===== src/rtl/irq_timer_ctrl.sv =====
// Memory-mapped timer with reload, overflow flag and interrupt sequencer.
// Registers TH/TL/TCON sit at BASE; irq is gated off while pc_31 is high.
module irq_timer_ctrl #(
  parameter logic [31:0] BASE = 32'h40000000
) (
  input  logic        clk,
  input  logic        reset,
  input  logic [31:0] addr,
  input  logic [31:0] wdata,
  input  logic        wr_en,
  input  logic        rd_en,
  input  logic        pc_31,
  output logic [31:0] rdata,
  output logic        irq
);

  typedef enum logic [1:0] {
    IDLE = 2'd0,
    PEND = 2'd1,
    SERV = 2'd2
  } state_t;

  logic [31:0] r_th;
  logic [31:0] r_tl;
  logic        r_ten;
  logic        r_tie;
  logic        r_tif;
  state_t      r_state;

  logic        w_hit_th;
  logic        w_hit_tl;
  logic        w_hit_tc;
  logic        w_wr_th;
  logic        w_wr_tl;
  logic        w_wr_tc;
  logic [31:0] w_tl_nxt;
  logic        w_ovf;
  logic        w_tif_nxt;
  state_t      w_state_nxt;

  assign w_hit_th = (addr == BASE);
  assign w_hit_tl = (addr == BASE + 32'h4);
  assign w_hit_tc = (addr == BASE + 32'h8);
  assign w_wr_th  = wr_en && w_hit_th;
  assign w_wr_tl  = wr_en && w_hit_tl;
  assign w_wr_tc  = wr_en && w_hit_tc;

  // Counter next value; a software write to TL masks any overflow.
  always_comb begin
    w_tl_nxt = r_tl;
    w_ovf    = 1'b0;
    if (w_wr_tl) begin
      w_tl_nxt = wdata;
    end else if (r_ten) begin
      if (r_tl == 32'hFFFFFFFF) begin
        w_tl_nxt = r_th;
        w_ovf    = 1'b1;
      end else begin
        w_tl_nxt = r_tl + 32'h1;
      end
    end
  end

  // Flag next value; hardware set outranks a software clear.
  always_comb begin
    w_tif_nxt = r_tif;
    if (w_wr_tc && !wdata[2]) begin
      w_tif_nxt = 1'b0;
    end
    if (w_ovf) begin
      w_tif_nxt = 1'b1;
    end
  end

  // Timer register file.
  always_ff @(posedge clk or negedge reset) begin
    if (!reset) begin
      r_th  <= 32'h0;
      r_tl  <= 32'h0;
      r_ten <= 1'b0;
      r_tie <= 1'b0;
      r_tif <= 1'b0;
    end else begin
      if (w_wr_th) begin
        r_th <= wdata;
      end
      r_tl  <= w_tl_nxt;
      r_tif <= w_tif_nxt;
      if (w_wr_tc) begin
        r_ten <= wdata[0];
        r_tie <= wdata[1];
      end
    end
  end

  // Combinational read mux over the three mapped registers.
  always_comb begin
    rdata = 32'h0;
    if (rd_en) begin
      if (w_hit_th) begin
        rdata = r_th;
      end else if (w_hit_tl) begin
        rdata = r_tl;
      end else if (w_hit_tc) begin
        rdata = {29'h0, r_tif, r_tie, r_ten};
      end
    end
  end

  // Sequencer state register.
  always_ff @(posedge clk or negedge reset) begin
    if (!reset) begin
      r_state <= IDLE;
    end else begin
      r_state <= w_state_nxt;
    end
  end

  // Sequencer next-state logic from registered flag/enable.
  always_comb begin
    w_state_nxt = r_state;
    unique case (r_state)
      IDLE: begin
        if (r_tif && r_tie) begin
          w_state_nxt = PEND;
        end
      end
      PEND: begin
        if (pc_31) begin
          w_state_nxt = SERV;
        end else if (!r_tie || !r_tif) begin
          w_state_nxt = IDLE;
        end
      end
      SERV: begin
        if (!pc_31) begin
          w_state_nxt = IDLE;
        end
      end
      default: w_state_nxt = IDLE;
    endcase
  end

  // Request is held off whenever the CPU is already in kernel mode.
  always_comb begin
    irq = (r_state == PEND) && !pc_31;
  end

endmodule


===== config.mk =====
export PLATFORM = asap7
export DESIGN_NAME = irq_timer_ctrl
export DESIGN_NICKNAME = d
export VERILOG_FILES = /design/src/rtl/irq_timer_ctrl.sv
export SDC_FILE = /design/constraint.sdc
export NUM_CORES = 1
export LEC_CHECK = 0
export ABC_AREA = 1
export BUFFER_PORTS_ARGS = -buffer_cell BUFx2_ASAP7_75t_R
export CORE_MARGIN = 1.5
export CORE_UTILIZATION = 50
export CORNER = TC
export DETAILED_ROUTE_END_ITERATION = 12
export GPL_ROUTABILITY_DRIVEN = 1
export GPL_TIMING_DRIVEN = 0
export PLACE_DENSITY = 0.77
export SLEW_MARGIN = 0
export SYNTH_ARGS = -nofsm -noshare
export SYNTH_HDL_FRONTEND = slang
export SYNTH_SLANG_ARGS = --single-unit
export TNS_END_PERCENT = 100

===== constraint.sdc =====
# times in ps, capacitances in fF
create_clock -name clk -period 470 [get_ports clk]
set_input_delay 23.5 -clock clk [delete_from_list [all_inputs] [get_ports clk]]
set_output_delay 23.5 -clock clk [all_outputs]
set_load 0.5 [all_outputs]

==> results of run 1 <==
-- worst reg2reg max path, stage delays in order, from the launching register on --
cell                     delay (ps)
DFFASRHQNx1_ASAP7_75t_R          79
NOR2x2_ASAP7_75t_R               28
NAND2x2_ASAP7_75t_R              34
NOR2x2_ASAP7_75t_R               44
NAND2x2_ASAP7_75t_R              35
NOR2x2_ASAP7_75t_R               42
BUFx6f_ASAP7_75t_R               41
NAND2x1_ASAP7_75t_R              19
NAND3x1_ASAP7_75t_R              15
NAND3x1_ASAP7_75t_R              15
-- logic make-up (layout without fill, tap and decap cells) --
family	count (synthesis)	after routing	share of synthesized area
AND/OR/NAND/NOR	368	368	0.3769
AO/OA/AOI/OAI	172	172	0.2167
buffers and inverters	145	333	0.08302
flip-flops	69	69	0.2892
XOR/XNOR	19	19	0.03369
other	1	69	0.0004836
-- power by group through the flow --
stage	sequential, µW	clock [µW]	combinational (µW)
global route	101	139	49.0
global placement	105	0	34.8
detailed placement	105	0	35.0
floorplan	105	0	16.0
CTS	101	133	44.3
finish	101	133	46.6
-- routing by layer --
metal | wire length (µm) | share of wire | vias up
M1 | - | - | 2867
M2 | 810 | 0.36 | 3978
M3 | 1100 | 0.49 | 509
M4 | 263 | 0.12 | 67
M5 | 76 | 0.034 | 0
M6 | 0 | 0 | 0
M7 | 0 | 0 | -
-- sequential cells by signal, summed over array words and instances, names as in the netlist --
signal / flops
r_state: 2
r_ten: 1
r_th: 32
r_tie: 1
r_tif: 1
r_tl: 32
-- metrics by stage --
step	hold WS (ps)	worst slack [ps]	total power, µW	util	cell area (µm²)
floorplan	2.337	144.7	120.6	-	93.41
global placement	47.21	110.5	139.5	0.5845	103.6
detailed placement	47.89	107.0	139.6	0.5845	103.6
CTS	6.366	107.1	278.8	0.6224	110.3
global route	2.741	91.52	289.1	0.6270	111.1
finish	3.136	99.56	280.9	0.6270	111.1
-- cell usage in the layout, fill, tap and decap left out, types with 24 or more instances in the layout --
master | Yosys | layout
INVx1_ASAP7_75t_R | 114 | 114
BUFx2_ASAP7_75t_R | 25 | 195
AO21x1_ASAP7_75t_R | 24 | 24
OA21x2_ASAP7_75t_R | 30 | 30
TIEHIx1_ASAP7_75t_R | 1 | 69
NOR2x1_ASAP7_75t_R | 111 | 111
DFFASRHQNx1_ASAP7_75t_R | 69 | 69
AND2x2_ASAP7_75t_R | 43 | 43
OAI21x1_ASAP7_75t_R | 77 | 77
NAND2x1_ASAP7_75t_R | 143 | 143
AND3x1_ASAP7_75t_R | 40 | 40
-- path summary, 6_finish.rpt --
path,from,end,slack [ps],depth (start not counted)
max,r_tl[0]$_DFFE_PN0P_,r_tl[11]$_DFFE_PN0P_,100,9
max reg2reg,r_tl[0]$_DFFE_PN0P_,r_tl[11]$_DFFE_PN0P_,100,9
min reg2reg,r_th[31]$_DFFE_PN0P_,r_th[31]$_DFFE_PN0P_,75,2
min,reset,r_th[18]$_DFFE_PN0P_,3,4
min in group clk,wdata[15],r_th[15]$_DFFE_PN0P_,9,5
max in group asynchronous,reset,r_tl[7]$_DFFE_PN0P_,418,4
-- what timing repair did --
item                      in CTS  in global routing
setup buffers                  0                  0
hold endpoints to repair      69                 15
hold buffers                  67                  3
-- final cells by class --
class | instances | area [µm²] | area share
tie cells | 69 | 3.018 | 0.02717
clock inverters | 4 | 0.3353 | 0.003019
multi-input cells | 559 | 56.73 | 0.5107
flip-flops and latches | 69 | 26.16 | 0.2355
well taps | 98 | 2.858 | 0.02573
plain buffers | 29 | 2.406 | 0.02166
inverters | 116 | 5.103 | 0.04594
repair buffers | 172 | 12.98 | 0.1168
clock buffers | 12 | 1.502 | 0.01352
==> results.py, run 1 <==
metrics = {
    "setup_path": {
        "cp.buffers_inverters": 1,
        "critical-path-slowest-cell": "DFFASRHQNx1_ASAP7_75t_R",
        "critical_path.endpoint_type": "register",
        "timing.critical_path.fanout_max": 10,
        "critical_path.startpoint_type": "register",
        "critical-path-max-stage-delay_ps": 79,
        "critical_path_cell_by_cell": "NOR2x2, NAND2x2, NOR2x2, NAND2x2, NOR2x2, BUFx6f, NAND2x1, NAND3x1, NAND3x1",
        "timing.critical_path.arrival_ps": 417,
        "crit_required_ps": 516,
        "path_class": "reg -> reg",
        "cp_top_family": "simple AND/OR/NAND/NOR gates",
        "cp_common_cell": "NOR2x2_ASAP7_75t_R",
    },
    "final_layout": {
        "nFillCells": 1051,
        "finish.net_count": 1094,
        "layout-drive-gt1-share": 0.3126,
        "area_delta_synth_final_pct": 22.83,
        "num_antenna_cells": 0,
        "layout.cells.non_filler": 1128,
    },
    "power": {
        "reported_net_switching_power_uw": 96.46,
        "gate_power_share": 0.166,
        "clock_network_power_share": 0.474,
        "power_frac_seq": 0.360,
        "ir_worst_vdd_mv": 1.442,
        "power-per-cell-area_mw_per_mm2": 2528,
        "int_pwr_uw": 184.3,
        "leakage_power_uw": 0.09429,
        "power.switching_fraction": 0.3434,
    },
    "yosys": {
        "postSynthAreaPerCell_um2": 0.1168,
        "seq_area_frac_synth": 0.2892,
        "synth_warnings": 1,
        "yosys-top-cells-count": "NAND2x1_ASAP7_75t_R (143), INVx1_ASAP7_75t_R (114), NOR2x1_ASAP7_75t_R (111)",
        "syn_area_um2": 90.44,
        "synth_top_flop_cell": "DFFASRHQNx1_ASAP7_75t_R",
        "synth.most_common_cell": "NAND2x1_ASAP7_75t_R",
        "yosys.area.top_type_share": 0.2892,
        "synth.largest_area_cell": "DFFASRHQNx1_ASAP7_75t_R",
        "synth-seq-cells": 69,
        "post_synth_inst_count": 774,
        "ys_types": 29,
        "synth.top_cells.by_area": "DFFASRHQNx1_ASAP7_75t_R (29%), NAND2x1_ASAP7_75t_R (14%), NOR2x1_ASAP7_75t_R (11%), OAI21x1_ASAP7_75t_R (9.9%), INVx1_ASAP7_75t_R (5.5%)",
        "synth_async_sr_flop_share": 1.000,
    },
    "placement": {
        "detailed_place_hpwl_um": 1702,
        "numPlacedInstances": 1040,
        "routabilityCongestion": 0.5837,
        "placement.io_buffers": 100,
    },
    "detailed_routing": {
        "post_drt_via_cell_ratio": 6.579,
        "drtIter0Drc": 66,
        "detailroute.via_count": 7421,
        "drc_errors": 0,
        "drt-total-wl_um": 2250,
        "route.antenna.remaining_nets": 0,
        "detail_route.first_pass.iterations": 4,
        "post_detailed_route_wirelength_per_cell_um": 1.995,
    },
    "floorplanning": {
        "io_pins": 102,
        "floorplan.die.height_um": 16.45,
        "dieArea_um2": 270.6,
        "num_rows": 49,
        "initial_core_util": 0.5105,
        "die_x_um": 16.45,
        "placeableCoreArea_um2": 177.2,
    },
    "global_route": {
        "gr-max-usage-layer": "M2",
        "groute.layer.m4.usage": 0.02286,
        "overflow": 0,
        "grt_use_total": 0.1022,
        "global_route.usage.m3": 0.2082,
        "use_m2": 0.2372,
        "vias_in_the_first_global_route": 6930,
        "largest_net_degree_at_the_start_of_global_routing": 70,
        "grt_pass1_wl_um": 3455,
    },
    "timing": {
        "rsz_0062_raised_after_global_routing": "no",
        "timing.final.crit_share": 0.7882,
        "max-slew-margin-rel": 0.5798,
        "max_slew.worst_pin.slew_ps": 134.5,
        "period_minus_slack_ps": 370.4,
        "skew_ps": 5.408,
        "final_hold_viol_count": 0,
        "setup_total_negative_slack_ps": 0,
        "fmaxAchievable_mhz": 2699,
        "setup_viol": 0,
        "finalMaxSlewViolations": 0,
    },
    "cts": {
        "cts_sinks": 69,
        "postCtsResizedCells": 0,
        "tritoncts": "built",
        "ctsLongestPathBuffers": 2,
        "worstSkewPairLatency_ps": 67,
        "clkSlewWorstSetupHoldPaths_ps": 27,
        "cts-root-buf": "BUFx4_ASAP7_75t_R",
        "cts_buffers": 9,
        "htree_num_levels": 3,
    },
    "hold_path": {
        "hold_path.class": "in -> async",
    },
    "run": {
        "max_cap_violations": 0,
    },
    "outcome": {
        "result_of_the_run": "finished, final reports clean",
    },
}
Power figures use the tool's default switching activity.
==> run 2: changes to the inputs <==
==> constraint.sdc (replaced) <==
# times in ps, capacitances in fF
create_clock -name clk -period 390 [get_ports clk]
set_input_delay 19.5 -clock clk [delete_from_list [all_inputs] [get_ports clk]]
set_output_delay 19.5 -clock clk [all_outputs]
set_load 0.5 [all_outputs]
==> results.py, run 2 (synthesized netlist as in run 1, its figures left out) <==
metrics = {
    "setup_path": {
        "critical-path-max-stage-delay_ps": 79,
        "path_class": "reg -> reg",
        "critical_path.endpoint_type": "register",
        "critical_path_cell_by_cell": "NOR2x2, NAND2x2, NOR2x2, NAND2x2, NOR2x2, BUFx6f, NAND2x1, NAND3x1, NAND3x1",
        "timing.critical_path.arrival_ps": 417,
        "critical-path-slowest-cell": "DFFASRHQNx1_ASAP7_75t_R",
        "timing.critical_path.fanout_max": 10,
        "critical_path.startpoint_type": "register",
        "crit_required_ps": 436,
        "cp_common_cell": "NOR2x2_ASAP7_75t_R",
    },
    "timing": {
        "skew_ps": 5.729,
        "rsz_0062_raised_after_global_routing": "no",
        "final_hold_viol_count": 0,
        "timing.final.crit_share": 0.9491,
        "setup_total_negative_slack_ps": 0,
        "finalMaxSlewViolations": 0,
        "fmaxAchievable_mhz": 2702,
        "max_slew.worst_pin.slew_ps": 134.3,
        "max-slew-margin-rel": 0.5804,
        "setup_viol": 0,
        "period_minus_slack_ps": 370.1,
    },
    "final_layout": {
        "nFillCells": 1056,
        "multiInputGateArea_um2": 56.73,
        "most-common-layout-cells": "BUFx2_ASAP7_75t_R (195), NAND2x1_ASAP7_75t_R (143), INVx1_ASAP7_75t_R (114)",
        "final_instance_area_um2": 111.1,
        "top_regs": "r_th (32), r_tl (32), r_state (2)",
        "area_delta_synth_final_pct": 22.83,
        "num_antenna_cells": 0,
        "final-seq-area_um2": 26.16,
        "finish.net_count": 1094,
        "layout-drive-gt1-share": 0.3126,
        "most_common_cell_after_layout_fill_and_taps_aside": "BUFx2_ASAP7_75t_R",
    },
    "power": {
        "power.switching_fraction": 0.3431,
        "int_pwr_uw": 222.1,
        "leakage_power_uw": 0.09429,
        "gate_power_share": 0.166,
        "power-per-cell-area_mw_per_mm2": 3045,
        "clock_network_power_share": 0.474,
        "power_frac_seq": 0.360,
        "reported_net_switching_power_uw": 116.1,
        "ir_worst_vdd_mv": 1.727,
    },
    "detailed_routing": {
        "drc_errors": 0,
        "detailroute.via_count": 7391,
        "detail_route.first_pass.iterations": 4,
        "drt-total-wl_um": 2244,
        "post_detailed_route_wirelength_per_cell_um": 1.989,
        "post_drt_via_cell_ratio": 6.552,
        "route.antenna.remaining_nets": 0,
        "drtIter0Drc": 76,
    },
    "placement": {
        "routabilityCongestion": 0.5837,
        "placed_cell_area_um2": 103.6,
        "placement.io_buffers": 100,
        "detailed_place_hpwl_um": 1702,
    },
    "floorplanning": {
        "placeableCoreArea_um2": 177.2,
        "dieArea_um2": 270.6,
        "floorplan.die.height_um": 16.45,
        "io_pins": 102,
        "die_x_um": 16.45,
        "initial_core_util": 0.5105,
        "num_rows": 49,
    },
    "global_route": {
        "vias_in_the_first_global_route": 6937,
        "grt_pass1_wl_um": 3453,
        "largest_net_degree_at_the_start_of_global_routing": 70,
        "overflow": 0,
        "grt_use_total": 0.1021,
    },
    "hold_path": {
        "hold_path.class": "in -> reg",
    },
    "outcome": {
        "result_of_the_run": "finished, final reports clean",
    },
    "cts": {
        "cts_sinks": 69,
        "post_cts.repair.setup_buffers": 0,
        "tritoncts": "built",
        "cts_buffers": 9,
        "worstSkewPairLatency_ps": 67,
        "htree_num_levels": 3,
        "postCtsResizedCells": 0,
        "clkSlewWorstSetupHoldPaths_ps": 26,
        "ctsLongestPathBuffers": 2,
        "cts-root-buf": "BUFx4_ASAP7_75t_R",
    },
    "run": {
        "max_cap_violations": 0,
    },
}
==> run 2: worst paths after layout <==
| kind | start | to | slack [ps] | cells past startpoint |
|---|---|---|---|---|
| hold / removal | wdata[15] | r_th[15]$_DFFE_PN0P_ | 4 | 5 |
| min in group asynchronous | reset | r_th[18]$_DFFE_PN0P_ | 15 | 5 |
| setup reg to reg | r_tl[0]$_DFFE_PN0P_ | r_tl[11]$_DFFE_PN0P_ | 20 | 9 |
| setup / recovery | r_tl[0]$_DFFE_PN0P_ | r_tl[11]$_DFFE_PN0P_ | 20 | 9 |
| hold reg to reg | r_th[31]$_DFFE_PN0P_ | r_th[31]$_DFFE_PN0P_ | 76 | 2 |
| max in group asynchronous | reset | r_tl[7]$_DFFE_PN0P_ | 326 | 5 |
==> run 2: metal layers <==
metal,track usage,routed length (µm),vias up
M4,0.02286,262,73
M6,0,1,0
M7,0,0,-
M1,-,-,2867
M3,0.2081,1094,488
M5,0.02821,79,2
M2,0.2367,807,3961
==> run 2: critical path, delay by kind of cell (launching register included) <==
kind                   cells  cell delay, ps
and+or+nand+nor            8             223
DFF                        1              79
buffers and inverters      1              39
==> run 2: area by class of cell <==
| class | count | share of cell area |
|---|---|---|
| multi-input cells | 559 | 0.5107 |
| flip-flops and latches | 69 | 0.2355 |
| repair buffers | 172 | 0.1168 |
| inverters | 116 | 0.04594 |
| tie cells | 69 | 0.02717 |
| well taps | 98 | 0.02573 |
| plain buffers | 29 | 0.02166 |
| clock buffers | 12 | 0.01352 |
| clock inverters | 4 | 0.003019 |
==> run 2: power groups by stage <==
stage | registers [µW] | logic [µW] | clock network, µW
2_1_floorplan | 126 | 19.3 | 0
3_3_place_gp | 126 | 42.0 | 0
3_5_place_dp | 126 | 42.1 | 0
4_1_cts | 122 | 53.1 | 161
5_1_grt | 122 | 59.0 | 167
6_report | 122 | 56.0 | 160
==> run 2: through the flow <==
stage	util	setup slack [ps]	total power (µW)	hold WS (ps)	instances
final	0.6270	19.85	338.3	4.025	1128
after global routing	0.6270	11.52	348.2	1.208	1128
after CTS	0.6220	27.08	335.8	2.366	1122
after detailed placement	0.5845	26.99	168.2	43.89	1040
after global placement	0.5845	30.53	168.1	43.21	1040
after floorplan	-	64.66	145.3	-1.663	842
==> run 2: what timing repair did <==
action	CTS	global route
endpoints found under the setup margin	0	0
hold buffers	66	4
endpoints found under the hold margin	69	15
==> run 3: changes to the inputs <==
--- a/config.mk
+++ b/config.mk
@@ -7,9 +7,11 @@
 export LEC_CHECK = 0
 export ABC_AREA = 1
 export BUFFER_PORTS_ARGS = -buffer_cell BUFx2_ASAP7_75t_R
+export CAP_MARGIN = 20
 export CORE_MARGIN = 1.5
 export CORE_UTILIZATION = 50
 export CORNER = TC
+export CTS_BUF_LIST = BUFx8_ASAP7_75t_R
 export DETAILED_ROUTE_END_ITERATION = 12
 export GPL_ROUTABILITY_DRIVEN = 1
 export GPL_TIMING_DRIVEN = 0
==> constraint.sdc (replaced) <==
# times in ps, capacitances in fF
create_clock -name clk -period 386 [get_ports clk]
set_input_delay 19.3 -clock clk [delete_from_list [all_inputs] [get_ports clk]]
set_output_delay 19.3 -clock clk [all_outputs]
set_load 0.5 [all_outputs]
==> results.py, run 3 (synthesized netlist as in run 1, its figures left out) <==
metrics = {
    "hold_path": {
        "hold_path.class": "in -> async",
    },
    "cts": {
        "postCtsResizedCells": 0,
        "clkSlewWorstSetupHoldPaths_ps": 17,
        "worstSkewPairLatency_ps": 55,
        "tritoncts": "built",
        "htree_num_levels": 3,
        "cts_buffers": 9,
        "post_cts.repair.setup_buffers": 0,
        "cts_hold_repair.buffers": 39,
        "cts-root-buf": "BUFx8_ASAP7_75t_R",
        "ctsLongestPathBuffers": 2,
        "cts_sinks": 69,
    },
    "global_route": {
        "largest_net_degree_at_the_start_of_global_routing": 70,
        "grt_use_total": 0.1012,
        "overflow": 0,
        "grt_pass1_wl_um": 3416,
        "vias_in_the_first_global_route": 6786,
    },
    "detailed_routing": {
        "detail_route.first_pass.iterations": 3,
        "drtIter0Drc": 73,
        "post_drt_via_cell_ratio": 6.608,
        "post_detailed_route_wirelength_per_cell_um": 2.022,
        "drt-total-wl_um": 2222,
        "detailroute.via_count": 7262,
        "route.antenna.remaining_nets": 0,
        "drc_errors": 0,
    },
    "final_layout": {
        "top_regs": "r_th (32), r_tl (32), r_state (2)",
        "final_instance_area_um2": 109.4,
        "most_common_cell_after_layout_fill_and_taps_aside": "BUFx2_ASAP7_75t_R",
        "most-common-layout-cells": "BUFx2_ASAP7_75t_R (166), NAND2x1_ASAP7_75t_R (143), INVx1_ASAP7_75t_R (114)",
        "area_delta_synth_final_pct": 20.96,
        "num_antenna_cells": 0,
        "layout-drive-gt1-share": 0.2927,
        "finish.net_count": 1065,
        "postLayoutCoreUtil": 0.6174,
    },
    "floorplanning": {
        "floorplan.die.height_um": 16.45,
        "placeableCoreArea_um2": 177.2,
        "num_rows": 49,
        "initial_core_util": 0.5105,
        "dieArea_um2": 270.6,
        "die_x_um": 16.45,
        "io_pins": 102,
    },
    "timing": {
        "rsz_0062_raised_after_global_routing": "no",
        "holdWs_ps": 0.1602,
        "max_slew.worst_pin.slew_ps": 136.3,
        "setup_viol": 0,
        "skew_ps": 3.462,
        "setup_total_negative_slack_ps": 0,
        "timing.final.crit_share": 0.9563,
        "max-slew-margin-rel": 0.5741,
        "period_minus_slack_ps": 369.1,
        "finalMaxSlewViolations": 0,
        "final_hold_viol_count": 0,
        "fmaxAchievable_mhz": 2709,
    },
    "placement": {
        "routabilityCongestion": 0.5837,
        "placement.io_buffers": 100,
        "detailed_place_hpwl_um": 1702,
        "placed_cell_area_um2": 103.6,
    },
    "outcome": {
        "result_of_the_run": "finished, final reports clean",
    },
    "setup_path": {
        "critical_path.endpoint_type": "register",
        "critical-path-slowest-cell": "DFFASRHQNx1_ASAP7_75t_R",
        "cp.buffers_inverters": 1,
        "crit_cells": 9,
        "critical_path.startpoint_type": "register",
        "critical-path-max-stage-delay_ps": 77,
        "timing.critical_path.fanout_max": 10,
        "r2r.worst_path.cells": 9,
        "crit_required_ps": 421,
        "critical_path_cell_by_cell": "NOR2x2, NAND2x2, NOR2x2, NAND2x2, NOR2x2, BUFx6f, NAND2x1, NAND3x1, NAND3x1",
        "cp_common_cell": "NOR2x2_ASAP7_75t_R",
        "path_class": "reg -> reg",
        "cp_top_family": "simple AND/OR/NAND/NOR gates",
        "timing.critical_path.arrival_ps": 404,
    },
    "power": {
        "leakage_power_uw": 0.09298,
        "power-per-cell-area_mw_per_mm2": 3270,
        "ir_worst_vdd_mv": 1.472,
    },
    "run": {
        "max_cap_violations": 0,
    },
}
-- run 3: per-stage QoR --
stage               cells  power [µW]  setup WS (ps)
global route         1099       368.4          9.789
CTS                  1095       355.6          24.35
finish               1099       357.7          16.86
floorplan             842       146.9          60.66
global placement     1040       169.8          26.53
detailed placement   1040       170.0          22.99
-- run 3: final cells by class --
type,instances,area (µm²)
fillers,1043,67.78
plain buffers,29,2.406
multi-input cells,559,56.73
clock inverters,6,0.4520
repair buffers,143,10.92
inverters,116,5.103
well taps,98,2.858
tie cells,69,3.018
flip-flops and latches,69,26.16
clock buffers,10,1.750
-- run 3: path summary, 6_finish.rpt --
check / slack, ps / startpoint / endpoint
max: 17 / r_tl[0]$_DFFE_PN0P_ / r_tl[11]$_DFFE_PN0P_
min: 0.2 / reset / r_th[18]$_DFFE_PN0P_
max reg2reg: 17 / r_tl[0]$_DFFE_PN0P_ / r_tl[11]$_DFFE_PN0P_
min reg2reg: 76 / r_tif$_DFFE_PN0P_ / r_tif$_DFFE_PN0P_
max in group asynchronous: 347 / reset / r_tl[7]$_DFFE_PN0P_
min in group clk: 1 / wdata[7] / r_th[7]$_DFFE_PN0P_
-- run 3: routing by layer --
layer  vias to the layer above  GRT usage  wire (µm)
M7                           -          0          0
M6                           0          0          0
M5                           2    0.02639         75
M4                          73    0.02315        263
M3                         468     0.2043       1088
M2                        3910     0.2382        794
M1                        2809          -          -
-- run 3: where the power goes --
part,internal [µW],switching [µW]
registers,124,0.00000388
logic,20.8,31.0
clock network,93.9,87.9
total,239,119
-- run 3: worst reg2reg max path, stage delays in order (launching register included) --
cell and delay [ps]:
DFFASRHQNx1_ASAP7_75t_R 77, NOR2x2_ASAP7_75t_R 28, NAND2x2_ASAP7_75t_R 33, NOR2x2_ASAP7_75t_R 43
NAND2x2_ASAP7_75t_R 35, NOR2x2_ASAP7_75t_R 42, BUFx6f_ASAP7_75t_R 40, NAND2x1_ASAP7_75t_R 20
NAND3x1_ASAP7_75t_R 15, NAND3x1_ASAP7_75t_R 15
